`src/rtl/counter_arbiter.sv`:
```
// Round-robin arbiter that lends one CW-bit interval counter to NREQ requesters.
// Define COUNTER_ABORT_EN to add the abort input and aborted output.
module counter_arbiter #(
  parameter int NREQ = 4,
  parameter int CW   = 6,
  parameter int IDW  = 2
) (
  input  logic              clk,
  input  logic              rst,
  input  logic [NREQ-1:0]   req,
  input  logic [NREQ*CW-1:0] len_flat,
`ifdef COUNTER_ABORT_EN
  input  logic              abort,
  output logic              aborted,
`endif
  output logic [NREQ-1:0]   gnt,
  output logic              busy,
  output logic [IDW-1:0]    owner,
  output logic [CW-1:0]     count,
  output logic [NREQ-1:0]   done
);

  localparam logic [1:0] S_IDLE  = 2'd0;
  localparam logic [1:0] S_COUNT = 2'd1;
  localparam logic [1:0] S_DONE  = 2'd2;

  logic [1:0]      state_q, state_d;
  logic [NREQ-1:0] gnt_q, gnt_d;
  logic            busy_q, busy_d;
  logic [IDW-1:0]  owner_q, owner_d;
  logic [CW-1:0]   count_q, count_d;
  logic [NREQ-1:0] done_q, done_d;
  logic [IDW-1:0]  rr_q, rr_d;
  logic [CW-1:0]   tgt_q, tgt_d;
  logic            aborted_q, aborted_d;
  logic            abort_hit;
  logic            win_found;
  logic [IDW-1:0]  win_idx;
  logic [CW-1:0]   tgt_m1;

`ifdef COUNTER_ABORT_EN
  assign abort_hit = abort;
  assign aborted   = aborted_q;
`else
  assign abort_hit = 1'b0;
`endif

  // Search starts one past the last winner, so the previous owner ranks last.
  always_comb begin
    win_found = 1'b0;
    win_idx   = '0;
    for (int k = 1; k <= NREQ; k++) begin
      if (!win_found && req[(int'(rr_q) + k) % NREQ]) begin
        win_found = 1'b1;
        win_idx   = IDW'((int'(rr_q) + k) % NREQ);
      end
    end
  end

  // target of 0 wraps to all-ones, giving a full 2^CW-cycle interval.
  assign tgt_m1 = tgt_q - 1'b1;

  always_comb begin
    state_d   = state_q;
    gnt_d     = gnt_q;
    busy_d    = busy_q;
    owner_d   = owner_q;
    count_d   = count_q;
    done_d    = '0;
    rr_d      = rr_q;
    tgt_d     = tgt_q;
    aborted_d = 1'b0;
    case (state_q)
      S_IDLE: begin
        if (win_found) begin
          state_d = S_COUNT;
          gnt_d   = NREQ'(1) << win_idx;
          busy_d  = 1'b1;
          owner_d = win_idx;
          count_d = '0;
          rr_d    = win_idx;
          tgt_d   = len_flat[int'(win_idx)*CW +: CW];
        end
      end
      S_COUNT: begin
        if (abort_hit || (count_q == tgt_m1)) begin
          state_d   = S_DONE;
          gnt_d     = '0;
          busy_d    = 1'b0;
          count_d   = '0;
          done_d    = gnt_q;
          aborted_d = abort_hit;
        end else begin
          count_d = count_q + 1'b1;
        end
      end
      S_DONE: state_d = S_IDLE;
      default: begin
        state_d = S_IDLE;
        gnt_d   = '0;
        busy_d  = 1'b0;
      end
    endcase
  end

  always_ff @(posedge clk or negedge rst) begin
    if (!rst) begin
      state_q   <= S_IDLE;
      gnt_q     <= '0;
      busy_q    <= 1'b0;
      owner_q   <= '0;
      count_q   <= '0;
      done_q    <= '0;
      rr_q      <= IDW'(NREQ - 1);
      aborted_q <= 1'b0;
    end else begin
      state_q   <= state_d;
      gnt_q     <= gnt_d;
      busy_q    <= busy_d;
      owner_q   <= owner_d;
      count_q   <= count_d;
      done_q    <= done_d;
      rr_q      <= rr_d;
      aborted_q <= aborted_d;
    end
  end

  always_ff @(posedge clk) begin
    tgt_q <= tgt_d;
  end

  assign gnt   = gnt_q;
  assign busy  = busy_q;
  assign owner = owner_q;
  assign count = count_q;
  assign done  = done_q;

`ifndef COUNTER_ABORT_EN
  logic unused_aborted;
  assign unused_aborted = aborted_q;
`endif

endmodule

```
`config.mk`:
```
export PLATFORM = ihp-sg13g2
export DESIGN_NAME = counter_arbiter
export DESIGN_NICKNAME = d
export VERILOG_FILES = /design/src/rtl/counter_arbiter.sv
export SDC_FILE = /design/constraint.sdc
export NUM_CORES = 1
export LEC_CHECK = 0
export BUFFER_PORTS_ARGS = -buffer_cell sg13g2_buf_2
export CAP_MARGIN = 25
export CORE_UTILIZATION = 54
export CTS_CLUSTER_DIAMETER = 40
export DETAILED_ROUTE_END_ITERATION = 7
export PLACE_DENSITY = 0.82
export SLEW_MARGIN = 20
export SYNTH_ARGS = -nofsm -noshare
export SYNTH_HDL_FRONTEND = slang
export SYNTH_SLANG_ARGS = --single-unit
export TNS_END_PERCENT = 10
```
`constraint.sdc`:
```
create_clock -name clk -period 1.7 [get_ports clk]
set_clock_uncertainty 0.2 [all_clocks]
set_input_delay 0.255 -clock clk [delete_from_list [all_inputs] [get_ports clk]]
set_output_delay 0.255 -clock clk [all_outputs]
set_load 0.05 [all_outputs]
```
`ihp-sg13g2_excerpts/config.mk`:
```
# From ihp-sg13g2/config.mk (excerpt)
# A value set with ?= is a default, which the design's own settings replace.
export DONT_USE_CELLS += \
sg13g2_lgcp_1 \
sg13g2_sighold \
sg13g2_slgcp_1 \
sg13g2_dfrbp_2
export MIN_ROUTING_LAYER    ?= Metal2
export MAX_ROUTING_LAYER    ?= Metal5
```
`ihp-sg13g2_excerpts/tech.lef`:
```
# From ihp-sg13g2/lef/sg13g2_tech.lef (excerpt)
LAYER Metal1
  TYPE ROUTING ;
  DIRECTION HORIZONTAL ;
  PITCH 0.42 ;
  WIDTH 0.16 ;
END Metal1
LAYER Metal2
  TYPE ROUTING ;
  DIRECTION VERTICAL ;
  PITCH 0.48 ;
  WIDTH 0.20 ;
END Metal2
LAYER Metal3
  TYPE ROUTING ;
  DIRECTION HORIZONTAL ;
  PITCH 0.42 ;
  WIDTH 0.20 ;
END Metal3
LAYER Metal4
  TYPE ROUTING ;
  DIRECTION VERTICAL ;
  PITCH 0.48 ;
  WIDTH 0.20 ;
END Metal4
LAYER Metal5
  TYPE ROUTING ;
  DIRECTION HORIZONTAL ;
  PITCH 0.42 ;
  WIDTH 0.20 ;
END Metal5
# From ihp-sg13g2/lef/sg13g2_stdcell.lef (excerpt)
SITE CoreSite
  CLASS CORE ;
  SIZE 0.48 BY 3.78 ;
END CoreSite
```
`ihp-sg13g2_excerpts/setRC.tcl`:
```
# From ihp-sg13g2/setRC.tcl (excerpt)
# kohm/um and pF/um, for estimates until the routed wires are extracted.
set_layer_rc -layer Metal2 -resistance 2.53519E-03 -capacitance 1.69121E-04
set_layer_rc -layer Metal3 -resistance 1.54329E-03 -capacitance 1.82832E-04
set_layer_rc -layer Metal4 -resistance 6.31424E-04 -capacitance 1.66454E-04
set_layer_rc -layer Metal5 -resistance 6.84051E-04 -capacitance 8.57431E-05
set_wire_rc -signal -resistance 2.07259E-03 -capacitance 1.73072E-04
set_wire_rc -clock -resistance 2.48603E-03 -capacitance 1.44812E-04
```
`ihp-sg13g2_excerpts/cells.lib`:
```
/* Excerpt of the cell library that the flow read, with its values unchanged. Cells: for some kinds
   of gate, the type with the most instances after synthesis of the first run. Some cells of the
   worst setup path after synthesis of the first run are included. Delay tables are given for some
   arcs of that path, cut to the rows and columns near its slews and loads. Of an arc's conditions,
   only those that set its delay on the path are kept. Further tables are examples, with their first
   few index points only. Everything else is left out. */
/* ihp-sg13g2/lib/sg13g2_stdcell_typ_1p20V_25C.lib */
library (sg13g2_stdcell_typ_1p20V_25C) {
  delay_model : table_lookup;
  capacitive_load_unit (1,pf);
  leakage_power_unit : "1pW";
  time_unit : "1ns";
  voltage_unit : "1V";
  nom_temperature : 25;
  nom_voltage : 1.2;
  operating_conditions (sg13g2_stdcell_typ_1p20V_25C) {
    process : 1;
    temperature : 25;
    voltage : 1.2;
  }
  lu_table_template (TIMING_DELAY_7x7ds1) {
    variable_1 : input_net_transition;
    variable_2 : total_output_net_capacitance;
  }
  power_lut_template (passive_POWER_7x1ds1) {
    variable_1 : input_transition_time;
  }
  cell (sg13g2_a221oi_1) {
    area : 14.5152;
    pin (Y) {
      direction : "output";
      function : "!((A1*A2)+(B1*B2)+C1)";
      max_capacitance : 0.3;
      timing () {
        related_pin : "B1";
        timing_sense : negative_unate;
        timing_type : combinational;
        when : "(A1 * !A2 * B2 * !C1)";
        cell_fall (TIMING_DELAY_7x7ds1) {
          index_1 ("0.0966, 0.174");
          index_2 ("0.001, 0.0234");
          values ( \
            "0.0772352, 0.182867", \
            "0.0973099, 0.22022" \
          );
        }
      }
    }
    pin (A1) {
      direction : "input";
      capacitance : 0.00296655;
    }
    pin (A2) {
      direction : "input";
      capacitance : 0.00300247;
    }
    pin (B1) {
      direction : "input";
      capacitance : 0.00292453;
    }
    pin (B2) {
      direction : "input";
      capacitance : 0.00302059;
    }
    pin (C1) {
      direction : "input";
      capacitance : 0.0028559;
    }
  }
  cell (sg13g2_and2_1) {
    area : 9.072;
    pin (X) {
      direction : "output";
      function : "(A*B)";
      max_capacitance : 0.3;
      timing () {
        related_pin : "B";
        timing_sense : positive_unate;
        timing_type : combinational;
        cell_rise (TIMING_DELAY_7x7ds1) {
          index_1 ("0.174, 0.3294, 0.6408");
          index_2 ("0.001, 0.0234, 0.039");
          values ( \
            "0.12286, 0.19369, 0.237393", \
            "0.153264, 0.226618, 0.270243", \
            "0.194895, 0.275986, 0.319144" \
          );
        }
      }
    }
    pin (A) {
      direction : "input";
      capacitance : 0.00254256;
    }
    pin (B) {
      direction : "input";
      capacitance : 0.00253612;
    }
  }
  cell (sg13g2_buf_2) {
    area : 9.072;
    pin (X) {
      direction : "output";
      function : "A";
      max_capacitance : 0.6;
      timing () {
        related_pin : "A";
        timing_sense : positive_unate;
        timing_type : combinational;
        cell_fall (TIMING_DELAY_7x7ds1) {
          index_1 ("0.0186, 0.0966");
          index_2 ("0.001, 0.0468");
          values ( \
            "0.0610477, 0.122568", \
            "0.0973287, 0.160149" \
          );
        }
      }
    }
    pin (A) {
      direction : "input";
      capacitance : 0.00261926;
    }
  }
  cell (sg13g2_dfrbpq_1) {
    area : 48.9888;
    cell_leakage_power : 510.516;
    pin (Q) {
      direction : "output";
      function : "IQ";
      max_capacitance : 0.3;
      timing () {
        related_pin : "CLK";
        timing_sense : non_unate;
        timing_type : rising_edge;
        cell_rise (TIMING_DELAY_7x7ds1) {
          index_1 ("0.0186, 0.0966, 0.174");
          index_2 ("0.0648, 0.108, 0.18");
          values ( \
            "0.336742, 0.456284, 0.655461", \
            "0.374646, 0.494267, 0.693571", \
            "0.400172, 0.519756, 0.718981" \
          );
        }
      }
    }
    pin (CLK) {
      direction : "input";
      capacitance : 0.00276968;
      internal_power () {
        rise_power (passive_POWER_7x1ds1) {
          index_1 ("0.0186, 0.0966, 0.174");
          values ( \
            "0.0110468, 0.0106605, 0.0106869" \
          );
        }
      }
    }
    pin (D) {
      direction : "input";
      capacitance : 0.00141962;
    }
    pin (RESET_B) {
      direction : "input";
      capacitance : 0.00508666;
    }
    ff (IQ,IQN) {
      clear : "RESET_B'";
      clocked_on : "CLK";
      next_state : "D";
    }
  }
  cell (sg13g2_inv_1) {
    area : 5.4432;
    cell_leakage_power : 63.0032;
    pin (Y) {
      direction : "output";
      function : "!(A)";
      max_capacitance : 0.3;
      timing () {
        related_pin : "A";
        timing_sense : negative_unate;
        timing_type : combinational;
        cell_fall (TIMING_DELAY_7x7ds1) {
          index_1 ("0.174, 0.3294");
          index_2 ("0.001, 0.0234, 0.039");
          values ( \
            "0.0504068, 0.151895, 0.196172", \
            "0.0639681, 0.20284, 0.259958" \
          );
        }
      }
    }
    pin (A) {
      direction : "input";
      capacitance : 0.00286745;
    }
  }
  cell (sg13g2_nor2_1) {
    area : 7.2576;
    cell_leakage_power : 82.9235;
    pin (Y) {
      direction : "output";
      function : "!(A+B)";
      max_capacitance : 0.3;
    }
    pin (A) {
      direction : "input";
      capacitance : 0.00304068;
    }
    pin (B) {
      direction : "input";
      capacitance : 0.00291906;
    }
  }
  cell (sg13g2_nor4_1) {
    area : 10.8864;
    pin (Y) {
      direction : "output";
      function : "!(A+B+C+D)";
      max_capacitance : 0.3;
      timing () {
        related_pin : "A";
        timing_sense : negative_unate;
        timing_type : combinational;
        cell_rise (TIMING_DELAY_7x7ds1) {
          index_1 ("0.0186, 0.0966");
          index_2 ("0.001, 0.0234, 0.039");
          values ( \
            "0.11587, 0.382602, 0.56597", \
            "0.141161, 0.408673, 0.592505" \
          );
        }
      }
    }
    pin (A) {
      direction : "input";
      capacitance : 0.00298675;
    }
    pin (B) {
      direction : "input";
      capacitance : 0.003003;
    }
    pin (C) {
      direction : "input";
      capacitance : 0.00297233;
    }
    pin (D) {
      direction : "input";
      capacitance : 0.00283259;
    }
  }
  cell (sg13g2_o21ai_1) {
    area : 9.072;
    cell_leakage_power : 126.64;
    pin (Y) {
      direction : "output";
      function : "!((A1+A2)*B1)";
      max_capacitance : 0.3;
    }
    pin (A1) {
      direction : "input";
      capacitance : 0.00337155;
    }
    pin (A2) {
      direction : "input";
      capacitance : 0.0033406;
    }
    pin (B1) {
      direction : "input";
      capacitance : 0.00320963;
    }
  }
}
```
======== Word-level counts from Yosys, hierarchy flattened ========
Cells that the tools add are included.
word-level totals
  flip-flop bits (word level) ............. 27
  latch bits .............................. 0
  memory bits (writable) .................. 0
  ROM bits ................................ 0
  bits of input ports ..................... 30
  output and inout port bits .............. 17
  word-level logic and storage cells ...... 81
  memories ................................ 0
cells by class
  add/sub/neg operators ................... 6
  $mul .................................... 1
  divide/modulo/power cells ............... 0
  magnitude comparators ................... 4
  equality and inequality tests ........... 5
  shift-type cells ........................ 2
  mux-type cells .......................... 34
  bitwise operators ....................... 5
  reductions and logical operators ........ 16
operators with widths
  kind                                                 count
  indexed part select 24 x 6 -> 6 bit                  1
  < comparator 3 x 4 -> 1 bit (second input constant)  4
  2-to-1 mux 4 bit                                     4
  2-to-1 mux 1 bit                                     14
  2-to-1 mux 2 bit                                     6
  2-to-1 mux 6 bit                                     2
  one-hot mux 4 bit (3 select lines)                   1
  one-hot mux 6 bit (2 select lines)                   1
  binary-select mux 1 bit (select 2 bit)               4
  OR reduction 2 bit                                   4
  adder 6 x 1 -> 6 bit (second input constant)         1
  equality test 6 bit                                  1
  AND reduction 2 bit                                  3
  subtractor 6 x 1 -> 6 bit (second input constant)    1
  adder 2 x 1 -> 2 bit (second input constant)         2
  adder 2 bit (second input constant)                  2
  bitwise AND 1 bit (first input constant)             4
  multiplier 2 x 2 -> 4 bit (second input constant)    1
  inequality test 2 bit (second input constant)        2
  one-hot mux 2 bit (2 select lines)                   1
  << shifter 1 x 2 -> 4 bit (first input constant)     1
  logical AND 1 bit                                    3
  logical NOT 1 bit                                    3
  one-hot mux 1 bit (3 select lines)                   1
  other kinds (6)                                      6

======== Logic depth before layout (Yosys ltp) ========
Gate-level depths: netlist of the first run.
  depth in word-level cells ............... 19
  depth in mapped cells ................... 7
  gate-level depth less buffers ........... 5

======== Worst setup path before layout of the first run ========
Ideal clock, no wire load.
  path kind ............................... flip-flop to flip-flop
  from .................................... register count_q[1] (netlist: count[1])
  to ...................................... register done_q[0] (netlist: done[0])
  setup time .............................. 0.119 ns
  arrival ................................. 1.118 ns
  data required time ...................... 1.381 ns
  setup slack ............................. 0.263 ns
  stages on the path, launching flop included .. 7
  path buffers ............................ 1
  clock period less this slack ............ 1.437 ns
  cell sequence ........................... dfrbpq_1 -> inv_1 -> nor4_1 -> a221oi_1 -> buf_2 -> nor3_2 -> and2_1
on the way
  longest elaborated chain between the ends .. 3
ends and longest elaborated chain
  item                    line  RTL
  start, declared         31    logic [CW-1:0] count_q, count_d;
  start signal, assigned  121   count_q <= count_d;
  equality test 6 bit     86    if (abort_hit || (count_q == tgt_m1)) begin
  2-to-1 mux 4 bit        86
  2-to-1 mux 4 bit        73    case (state_q)
  net done_d[0]           32    logic [NREQ-1:0] done_q, done_d;
  end signal, assigned    122   done_q <= done_d;
  end, declared           32
The timed path passes the listed nets, and every way through them passes these cells.
A chain may end at the register's enable or synchronous reset.

======== Worst setup path after layout of the first run ========
  from .................................... register tgt_q[2]
  to ...................................... register done_q[3] (netlist: done[3])
on the way
  longest elaborated chain between the ends .. 4
ends and longest elaborated chain
  item                       line  RTL
  start, declared            34    logic [CW-1:0] tgt_q, tgt_d;
  start signal, assigned     129   tgt_q <= tgt_d;
  subtractor 6 x 1 -> 6 bit  61    assign tgt_m1 = tgt_q - 1'b1;
  equality test 6 bit        86
  2-to-1 mux 4 bit           86
  2-to-1 mux 4 bit           73
  net done_d[3]              32
The timed path passes the listed nets, and every way through them passes these cells.

======== The excerpt's cells in the synthesized netlist of the first run ========
cells by type
  cell              count  area of all instances (µm²)
  inv_1             33     179.6
  dfrbpq_1          27     1322.7
  o21ai_1           14     127.0
  nor2_1            14     101.6
  a221oi_1          7      101.6
  and2_1            6      54.4
  buf_2             3      27.2
  nor4_1            2      21.8
  other types (23)  86     1001.5
  all cells         192    2937.5

======== Worst setup path after synthesis of the first run, arc by arc ========
Ideal clock, no wire load.
launch
  path kind ............................... flip-flop to flip-flop
  clock arrival at the launching flip-flop .. 0.0000 ns
arcs
  cell      pins      edges         input transition (ns)  load capacitance (pF)  cell delay (ns)
  dfrbpq_1  CLK -> Q  rise -> rise  0.0000                 0.0672                 0.3344
  inv_1     A -> Y    rise -> fall  0.2787                 0.0086                 0.1026
  nor4_1    A -> Y    fall -> rise  0.0766                 0.0029                 0.1575
  a221oi_1  B1 -> Y   rise -> fall  0.1156                 0.0026                 0.0899
  buf_2     A -> X    fall -> fall  0.0710                 0.0315                 0.1270
  nor3_2    B -> Y    fall -> rise  0.0608                 0.0236                 0.1804
  and2_1    B -> X    rise -> rise  0.1844                 0.0014                 0.1262
end of the path
  arrival ................................. 1.1180 ns
  data required time ...................... 1.3814 ns
  setup slack ............................. 0.2635 ns

==> results of run 1 <==
-- metal layers --
layer	vias to the layer above	global-route usage
Metal1	784	-
Metal2	624	0.1589
Metal3	22	0.1023
Metal4	0	0
Metal5	-	0
-- worst paths after layout --
| check | start | end | slack, ps |
|---|---|---|---|
| setup / recovery | tgt_q[2]$_DFFE_PP_ | done[3]$_DFF_PN0_ | 210 |
| hold / removal | rst | gnt[1]$_DFFE_PN0P_ | 100 |
| setup reg to reg | tgt_q[2]$_DFFE_PP_ | done[3]$_DFF_PN0_ | 210 |
| hold reg to reg | owner[0]$_DFFE_PN0P_ | owner[0]$_DFFE_PN0P_ | 100 |
| max in group asynchronous | rst | state_q[0]$_DFFE_PN0P_ | 910 |
| min in group clk | owner[0]$_DFFE_PN0P_ | owner[0]$_DFFE_PN0P_ | 100 |
-- per-stage QoR --
step | util | hold WS [ps] | cells | power, mW | setup WS [ps]
finish | 0.6619 | 96.33 | 253 | 2.612 | 211.1
global route | 0.6619 | 93.42 | 253 | 2.775 | 106.5
CTS | 0.6619 | 94.77 | 253 | 2.630 | 195.1
detailed placement | 0.6471 | 87.82 | 247 | 2.394 | 173.9
global placement | 0.6471 | 79.22 | 247 | 2.361 | 200.1
floorplan | - | 93.99 | 197 | 2.123 | 263.5
-- sequential cells by signal, summed over array words and instances (netlist names) --
signal	cells
gnt	4
owner	2
busy	1
rr_q	2
tgt_q	6
state_q	2
done	4
count	6
-- power by group through the flow --
stage	clock network, mW	registers (mW)	logic [mW]
floorplan	0	1.53	0.597
global placement	0	1.34	1.02
detailed placement	0	1.34	1.05
CTS	0.244	1.33	1.05
global route	0.263	1.36	1.15
finish	0.235	1.33	1.04
-- cells in the final DEF, fill, tap and decap left out, types with 4 or more instances in the layout --
cell type  instances
a21oi_1            5
a221oi_1           7
and2_1             6
buf_1              8
buf_2             49
buf_4              5
dfrbpq_1          27
inv_1             34
mux2_1            13
nand2_1            5
nand2b_1           5
nand3_1           13
nor2_1            14
nor3_1            12
o21ai_1           14
tiehi              6
xnor2_1            4
xor2_1             6
-- worst max-delay path, cell delays in order, from the launching register on --
cell and delay (ps):
dfrbpq_1 220, or4_1 250, o21ai_1 100, nand4_1 160, nor3_2 120, buf_1 190, and2_1 130
-- cell type report --
class / instances / area, um^2
fillers: 276 / 1784
multi-input cells: 124 / 1364
flip-flops and latches: 27 / 1323
repair buffers: 57 / 502.6
inverters: 33 / 179.6
clock buffers: 5 / 72.58
tie cells: 6 / 43.55
clock inverters: 1 / 5.443
-- cells by family (layout without fill, tap and decap cells) --
group | Yosys count | count (layout)
compound gates | 29 | 29
xor+xnor | 10 | 10
buf+inv | 40 | 96
flops | 27 | 27
mux | 13 | 13
other cells | 1 | 6
simple gates | 72 | 72
==> results.toml, run 1 <==
[clock_tree]
cts_hold_buf = 0
clk_pin_slew_ps = 50
cts_setup_buffers = 0
clkLatencyLatePin_ps = 200
cts_resized = 0
clk_path_buf_depth = 2
numCtsBuffers = 5
cts_tree = "built"
cts.sink_count = 27
htree_levels = 2
cts-root-buf = "buf_4"

[logic_synthesis]
synthMuxAreaShare = 0.08030
yosysSeqAreaShare = 0.4503
synth-compound-area-share = 0.1056
syn-cell-area_um2 = 2938
syn_inst = 192
yosys.area.top_type = "dfrbpq_1"
post-synth-top-count-cell = "inv_1"
ys_ff_latch = 27
synth_area_leaders = "dfrbpq_1 (45%), mux2_1 (8.0%), inv_1 (6.1%)"
synth_xor_area_frac = 0.04941
synth_ff_type = "dfrbpq_1"
syn_area_per_cell_um2 = 15.30
synth_commonest_cells = "inv_1 (33), dfrbpq_1 (27), nor2_1 (14), o21ai_1 (14)"
synth_cell_types = 31
ys.warnings.count = 1
synthSimpleGateAreaFrac = 0.2292
synth_top_area_share = 0.4503
synth_comb_area_leader = "simple AND/OR/NAND/NOR gates"

[critical_path]
critPathMaxFanout = 8
crit_type = "reg -> reg"
r2r_cells = 6
critical_path_arrival_ps = 1360
start_kind = "flip-flop"
crit_required_ps = 1570
endpoint_kind = "flip-flop"

[pwr]
comb_power_share = 0.400
vdd_ir_drop_max_v = 0.004950
switchingPower_uw = 895.3
p_sw_frac = 0.3428
p_per_area_nw_per_um2 = 748.2
seqPwrFrac = 0.510
power.leakage_nw = 129.5
pwr-share-clk = 0.090
intPower_mw = 1.716

[timing]
grt_setup_unrepaired = "false"
tns_ps = 0
tightestPinTransition_ps = 327.9
final.period_utilization = 0.8758
clock.fmax_mhz = 671.6
finalHoldViolations = 0
relSlewSlack = 0.8692
finalSetupViolCount = 0
slew_violations = 0
layout_min_cycle_time_ps = 1489
drv_fanout = 0

[drt]
first_pass_iters = 4
drt-total-wl_um = 5182
vias = 1430
ant_nets = 0
vias_per_cell = 5.652
wl_per_cell_um = 20.48
wl_metal2_um = 2656
drc_errors = 0
drtIter0Drc = 78
top_layer = "Metal4"
wl_metal3_um = 2409
wl_metal4_um = 117

[die]
start_util = 0.5569
die_area_um2 = 11830
core-area_um2 = 5274
die_x_um = 108.8
nWellTaps = 0
die_y_um = 108.8
io_pins = 47
rows = 19

[global_route]
grt_usage = 0.06345
grt_overflow = 0
grt_pass1_wl_um = 8704
antenna_found_initial = 0
grt_pass1_vias = 1485
grt_max_degree = 9

[placed_design]
place_hpwl_um = 4184
io_buffers = 46
place_congestion = 0.5174
place_area_um2 = 3413

[layout]
diodes = 0
drive_gt1_frac = 0.2213
fin_nets = 284
synthToLayoutAreaGrowth_pct = 18.84
fin_area_um2 = 3491

[worst_hold_path]
hold_path_class = "in -> async"

[status]
status = "completed"

[job]
cap_viol_max_count = 0
Note: power is estimated with default switching activity, not from simulation.
==> run 2, diff against run 1 <==
--- a/config.mk
+++ b/config.mk
@@ -5,12 +5,13 @@
 export SDC_FILE = /design/constraint.sdc
 export NUM_CORES = 1
 export LEC_CHECK = 0
+export ABC_AREA = 1
 export BUFFER_PORTS_ARGS = -buffer_cell sg13g2_buf_2
 export CAP_MARGIN = 25
-export CORE_UTILIZATION = 54
+export CORE_UTILIZATION = 49
 export CTS_CLUSTER_DIAMETER = 40
 export DETAILED_ROUTE_END_ITERATION = 7
-export PLACE_DENSITY = 0.82
+export PLACE_DENSITY = 0.78
 export SLEW_MARGIN = 20
 export SYNTH_ARGS = -nofsm -noshare
 export SYNTH_HDL_FRONTEND = slang
==> constraint.sdc (replaced) <==
create_clock -name clk -period 1.3 [get_ports clk]
set_clock_uncertainty 0.2 [all_clocks]
set_input_delay 0.195 -clock clk [delete_from_list [all_inputs] [get_ports clk]]
set_output_delay 0.195 -clock clk [all_outputs]
set_load 0.05 [all_outputs]
==> run 2 against run 1 <==
  * The flow now finishes with violations (setup timing)
  * Wire length rose by 19%
  * Die area rose by 11%
  * Cell count rose by 29%
  * Critical path type unchanged
  * Setup slack got worse by 410 ps
  * Clock power rose by 38%
==> results.toml, run 2 <==
[global_route]
grt_usage = 0.06985
use_metal3 = 0.1104
antenna_found_initial = 0
grt_pass1_wl_um = 10270
busiest_layer = "Metal2"
grt_pass1_vias = 1770
grt_use_metal4 = 0
grt_max_degree = 9
grt_use_metal2 = 0.1768
grt_overflow = 0

[timing]
clock.fmax_mhz = 667.1
slew_violations = 0
final.period_utilization = 1.153
drv_fanout = 0
timing.hold.ws_ps = 30.71
relSlewSlack = 0.9425
tightestPinTransition_ps = 144.2
finalHoldViolations = 0
finalSetupViolCount = 26
finalWorstSetupSlack_ps = -199.1
tns_ps = -3283
grt_setup_unrepaired = "true"
layout_min_cycle_time_ps = 1499

[logic_synthesis]
synth_commonest_cells = "nand2_1 (53), dfrbpq_1 (27), nand3_1 (25), nor2_1 (25), nor2b_1 (21)"
synth_cell_types = 24
synth_area_leaders = "dfrbpq_1 (43%), nand2_1 (12%), nand3_1 (7.3%)"
synth_ff_type = "dfrbpq_1"
yosys.area.top_type = "dfrbpq_1"
syn_inst = 227
post-synth-top-count-cell = "nand2_1"
syn-cell-area_um2 = 3092
ys.warnings.count = 1
yosysSeqAreaShare = 0.4278
syn_area_per_cell_um2 = 13.62
ys_ff_latch = 27
synth_top_area_share = 0.4278

[layout]
utilization = 0.6905
layout_commonest_cell = "buf_2"
fin_nets = 356
instances_no_fill = 326
diodes = 0
drive_gt1_frac = 0.3834
synthToLayoutAreaGrowth_pct = 32.92
layout_common_cells = "buf_2 (56), nand2_1 (35), buf_1 (31)"
fin_area_um2 = 4110

[die]
die_x_um = 114.4
nWellTaps = 0
io_pins = 47
rows = 20
core-area_um2 = 5951
start_util = 0.5195
die_area_um2 = 13100
die_y_um = 114.4

[drt]
drtIter0Drc = 56
vias_per_cell = 5.018
vias = 1636
drt-total-wl_um = 6175
ant_nets = 0
drc_errors = 0
first_pass_iters = 4
wl_per_cell_um = 18.94

[status]
violations = "setup timing"
status = "complete, but fails checks"

[clock_tree]
clk_pin_slew_ps = 50
cts-root-buf = "buf_4"
clkLatencyLatePin_ps = 190
cts.sink_count = 27
numCtsBuffers = 5
clk_path_buf_depth = 2
cts_tree = "built"
htree_levels = 2

[critical_path]
worst_path_most_repeated_cell = "nand2_2"
path_cells = "buf_8, inv_8, nand2_2, nand2_2, nor2_2, nand2_1, nand2_1, nand2_2, nand2_2, nand2_2, buf_4, nand3_1, nand3_1, nor2b_1, nor2b_1"
critPathMaxFanout = 8
crit_type = "reg -> reg"
path_buf_inv = 3
startpoint = "rr_q[0]$_DFFE_PN1P_"
r2r_cells = 15
endpoint_kind = "flip-flop"
path_delay_family = "simple AND/OR/NAND/NOR gates"
path_depth = 15
cpPeakStageDelay_ps = 200
start_kind = "flip-flop"
slowest_stage = "dfrbpq_2"
crit_required_ps = 1190
worst_r2r_endpoint = "tgt_q[0]$_DFFE_PP_"
reg2reg_from = "rr_q[0]$_DFFE_PN1P_"
critical_path_arrival_ps = 1390
rrSetupSlack_ps = -200

[pwr]
power_mw = 4.811
power.leakage_nw = 138.5
vdd_ir_drop_max_v = 0.009760
p_per_area_nw_per_um2 = 1171

[placed_design]
place_hpwl_um = 5033
io_buffers = 46
post-place-ws_ps = -204.4
place_congestion = 0.5796
dp.cells = 311
place_area_um2 = 3801

[job]
cap_viol_max_count = 0

[worst_hold_path]
hold_path_class = "in -> async"
[run 2: logic make-up (layout without fill, tap and decap cells)]
family,Yosys count,count (layout),share of synthesized area
compound gates,13,13,0.04049
simple gates,152,152,0.4114
buf+inv,23,117,0.06631
xor+xnor,11,11,0.05164
other cells,1,6,0.002347
flops,27,27,0.4278
[run 2: timing repair]
action / 4_1_cts / 5_1_grt
pin swaps: 16 / 11
cloned: 0 / 0
hold buffers: 0 / 0
resized for setup: 24 / 18
setup endpoints to repair: 26 / 27
hold endpoints to repair: 0 / 0
setup buffers: 8 / 1
[run 2: worst max-delay path by stage]
stage,slack (ps),endpoint
finish,-200,tgt_q[0]$_DFFE_PP_
global route,-360,tgt_q[1]$_DFFE_PP_
CTS,-200,tgt_q[0]$_DFFE_PP_
detailed placement,-200,gnt[0]$_DFFE_PN0P_
global placement,-170,tgt_q[0]$_DFFE_PP_
floorplan,-80,tgt_q[1]$_DFFE_PP_
[run 2: worst reg2reg max path: stages (launching register included)]
cell      delay (ps)
dfrbpq_2         200
buf_8             90
inv_8             30
nand2_2           30
nand2_2           70
nor2_2           110
nand2_1           70
nand2_1           50
nand2_2           60
nand2_2           40
nand2_2           90
buf_4            120
nand3_1           40
nand3_1          100
nor2b_1           80
nor2b_1           40
[run 2: area by class of cell]
type / instances / area, um^2
clock buffers: 6 / 79.83
clock inverters: 1 / 5.443
fillers: 313 / 1842
inverters: 18 / 114.3
multi-input cells: 176 / 1686
flip-flops and latches: 27 / 1332
tie cells: 6 / 43.55
repair buffers: 92 / 849.1
[run 2: power breakdown]
part / internal [mW] / total [mW] / switching, mW
clock network: 0.153 / 0.324 / 0.170
logic: 1.19 / 2.76 / 1.58
registers: 1.58 / 1.73 / 0.148
[run 2: routing by layer]
metal	share of wire	routed length [um]
Metal2	0.55	3381
Metal5	0	0
Metal3	0.43	2643
Metal4	0.024	149
==> run 3, diff against run 2 <==
==> constraint.sdc (replaced) <==
create_clock -name clk -period 1.3 [get_ports clk]
set_clock_uncertainty 0.2 [all_clocks]
set_input_delay 0 -clock clk [delete_from_list [all_inputs] [get_ports clk]]
set_output_delay 0 -clock clk [all_outputs]
set_load 0.05 [all_outputs]
==> run 3 against run 2 <==
  * Wire length increased by 8.6%
  * Highest routed layer unchanged
  * Flip-flop and latch count unchanged
  * The flow still finishes with violations (setup timing)
  * Global-route usage increased by 0.51 points
==> results.toml, run 3 (same netlist as run 2, synthesis figures left out) <==
[layout]
drive_gt1_frac = 0.3295
layout_common_cells = "buf_2 (56), nand2_1 (40), buf_1 (29)"
fin_nets = 378
synthToLayoutAreaGrowth_pct = 44.19
layout_commonest_cell = "buf_2"
seqCellArea_um2 = 1330
instances_no_fill = 349
multiInputGateArea_um2 = 1651
utilization = 0.7491
n_fill_cell = 269
diodes = 0

[critical_path]
path_delay_family = "simple AND/OR/NAND/NOR gates"
r2r_cells = 14
path_cells = "buf_8, inv_8, nand2_2, nand2_2, nor2_2, nand2_1, nand2_1, nand2_2, nand2_2, nand2_2, nor2_2, a21oi_2, nor2b_1, nor2_1"
worst_path_most_repeated_cell = "nand2_2"
slowest_stage = "dfrbpq_2"
startpoint = "rr_q[0]$_DFFE_PN1P_"
critPathMaxFanout = 8
crit_type = "reg -> reg"
endpoint_kind = "flip-flop"
reg2reg_from = "rr_q[0]$_DFFE_PN1P_"
cpPeakStageDelay_ps = 200
start_kind = "flip-flop"
path_buf_inv = 2
path_depth = 14
crit_required_ps = 1170
critical_path_arrival_ps = 1380

[timing]
finalSetupViolCount = 26
slew_violations = 0
finalWorstSetupSlack_ps = -205.6
relSlewSlack = 0.9133
final.period_utilization = 1.158
layout_min_cycle_time_ps = 1506
drv_fanout = 0
clock.fmax_mhz = 664.2
tightestPinTransition_ps = 217.3
grt_setup_unrepaired = "true"
finalHoldViolations = 0

[drt]
first_pass_iters = 4
wl_per_cell_um = 19.21
drc_errors = 0
drt-total-wl_um = 6706
vias = 1767
drtIter0Drc = 86
wl_metal4_um = 249
wl_metal3_um = 2630
vias_per_cell = 5.063
ant_nets = 0
wl_metal2_um = 3826

[clock_tree]
htree_levels = 2
clk_path_buf_depth = 2
cts_tree = "built"
cts.sink_count = 27
clkLatencyLatePin_ps = 190
clk_pin_slew_ps = 50
cts-root-buf = "buf_4"
numCtsBuffers = 5

[global_route]
grt_pass1_vias = 1834
antenna_found_initial = 0
grt_overflow = 0
grt_max_degree = 9
grt_usage = 0.07498
grt_pass1_wl_um = 11000

[pwr]
seqPwrFrac = 0.358
intPower_mw = 2.939
p_per_area_nw_per_um2 = 1079
pwr-share-clk = 0.070
power_mw = 4.810
p_sw_frac = 0.3889
power.leakage_nw = 128.6
vdd_ir_drop_max_v = 0.007360
switchingPower_mw = 1.871
comb_power_share = 0.572

[status]
status = "complete, but fails checks"
violations = "setup timing"

[placed_design]
place_congestion = 0.5832
post-place-ws_ps = -191.1
io_buffers = 46
place_hpwl_um = 4947
dp.cells = 311

[die]
die_area_um2 = 13100
start_util = 0.5195
nWellTaps = 0
rows = 20
core-area_um2 = 5951
die_x_um = 114.4
die_y_um = 114.4
io_pins = 47

[worst_hold_path]
whs_path_depth = 1
hold_path_class = "reg -> reg"
hp-start = "gnt[3]$_DFFE_PN0P_"

[job]
cap_viol_max_count = 0
==> run 3: metal layers <==
metal | global-route usage | vias to the layer above | part of all wire
Metal5 | 0 | - | 0
Metal4 | 0 | 0 | 0.037
Metal3 | 0.1045 | 49 | 0.39
Metal2 | 0.2081 | 744 | 0.57
Metal1 | - | 974 | -
==> run 3: cell type report <==
cell class              count  share of cell area
multi-input cells         176              0.3704
flip-flops and latches     27              0.2983
repair buffers            114              0.2751
inverters                  18             0.02564
clock buffers               7             0.01954
tie cells                   6            0.009768
clock inverters             1            0.001221
==> run 3: power groups by stage <==
| stage | sequential (mW) | clock (mW) | combinational, mW |
|---|---|---|---|
| after detailed placement | 1.73 | 0 | 2.48 |
| after global placement | 1.72 | 0 | 2.45 |
| after floorplan | 1.99 | 0 | 1.54 |
| final | 1.72 | 0.336 | 2.75 |
| after CTS | 1.72 | 0.347 | 2.67 |
| after global routing | 1.75 | 0.378 | 3.05 |
==> run 3: final timing paths <==
path	slack (ps)	to
worst max-delay path	-210	tgt_q[1]$_DFFE_PP_
worst min-delay path	90	done[3]$_DFF_PN0_
worst max register to register	-210	tgt_q[1]$_DFFE_PP_
worst min register to register	90	done[3]$_DFF_PN0_
max in group asynchronous	410	owner[1]$_DFFE_PN0P_
min in group asynchronous	190	count[0]$_DFFE_PN0P_
==> run 3: what timing repair did <==
action,in CTS,in global routing
setup endpoints to repair,26,27
hold endpoints to repair,11,0
setup buffers,4,1
pin swaps,3,6
hold buffers,25,0
gates resized for setup,15,17
==> run 3: worst reg2reg max path: stages (launching register included) <==
cell      delay (ps)
dfrbpq_2         200
buf_8             90
inv_8             30
nand2_2           30
nand2_2           60
nor2_2           110
nand2_1           80
nand2_1           50
nand2_2           60
nand2_2           40
nand2_2           90
nor2_2           140
a21oi_2           80
nor2b_1           80
nor2_1            50
==> run 3: stage by stage <==
step / instance area, um^2 / hold WS (ps) / TNS [ps]
after CTS: 4394 / 86.53 / -2395
after global placement: 3798 / 33.99 / -2035
after floorplan: 3144 / -103.0 / -676.1
after global routing: 4458 / 108.9 / -6002
final: 4458 / 87.01 / -2983
after detailed placement: 3798 / 36.78 / -3197
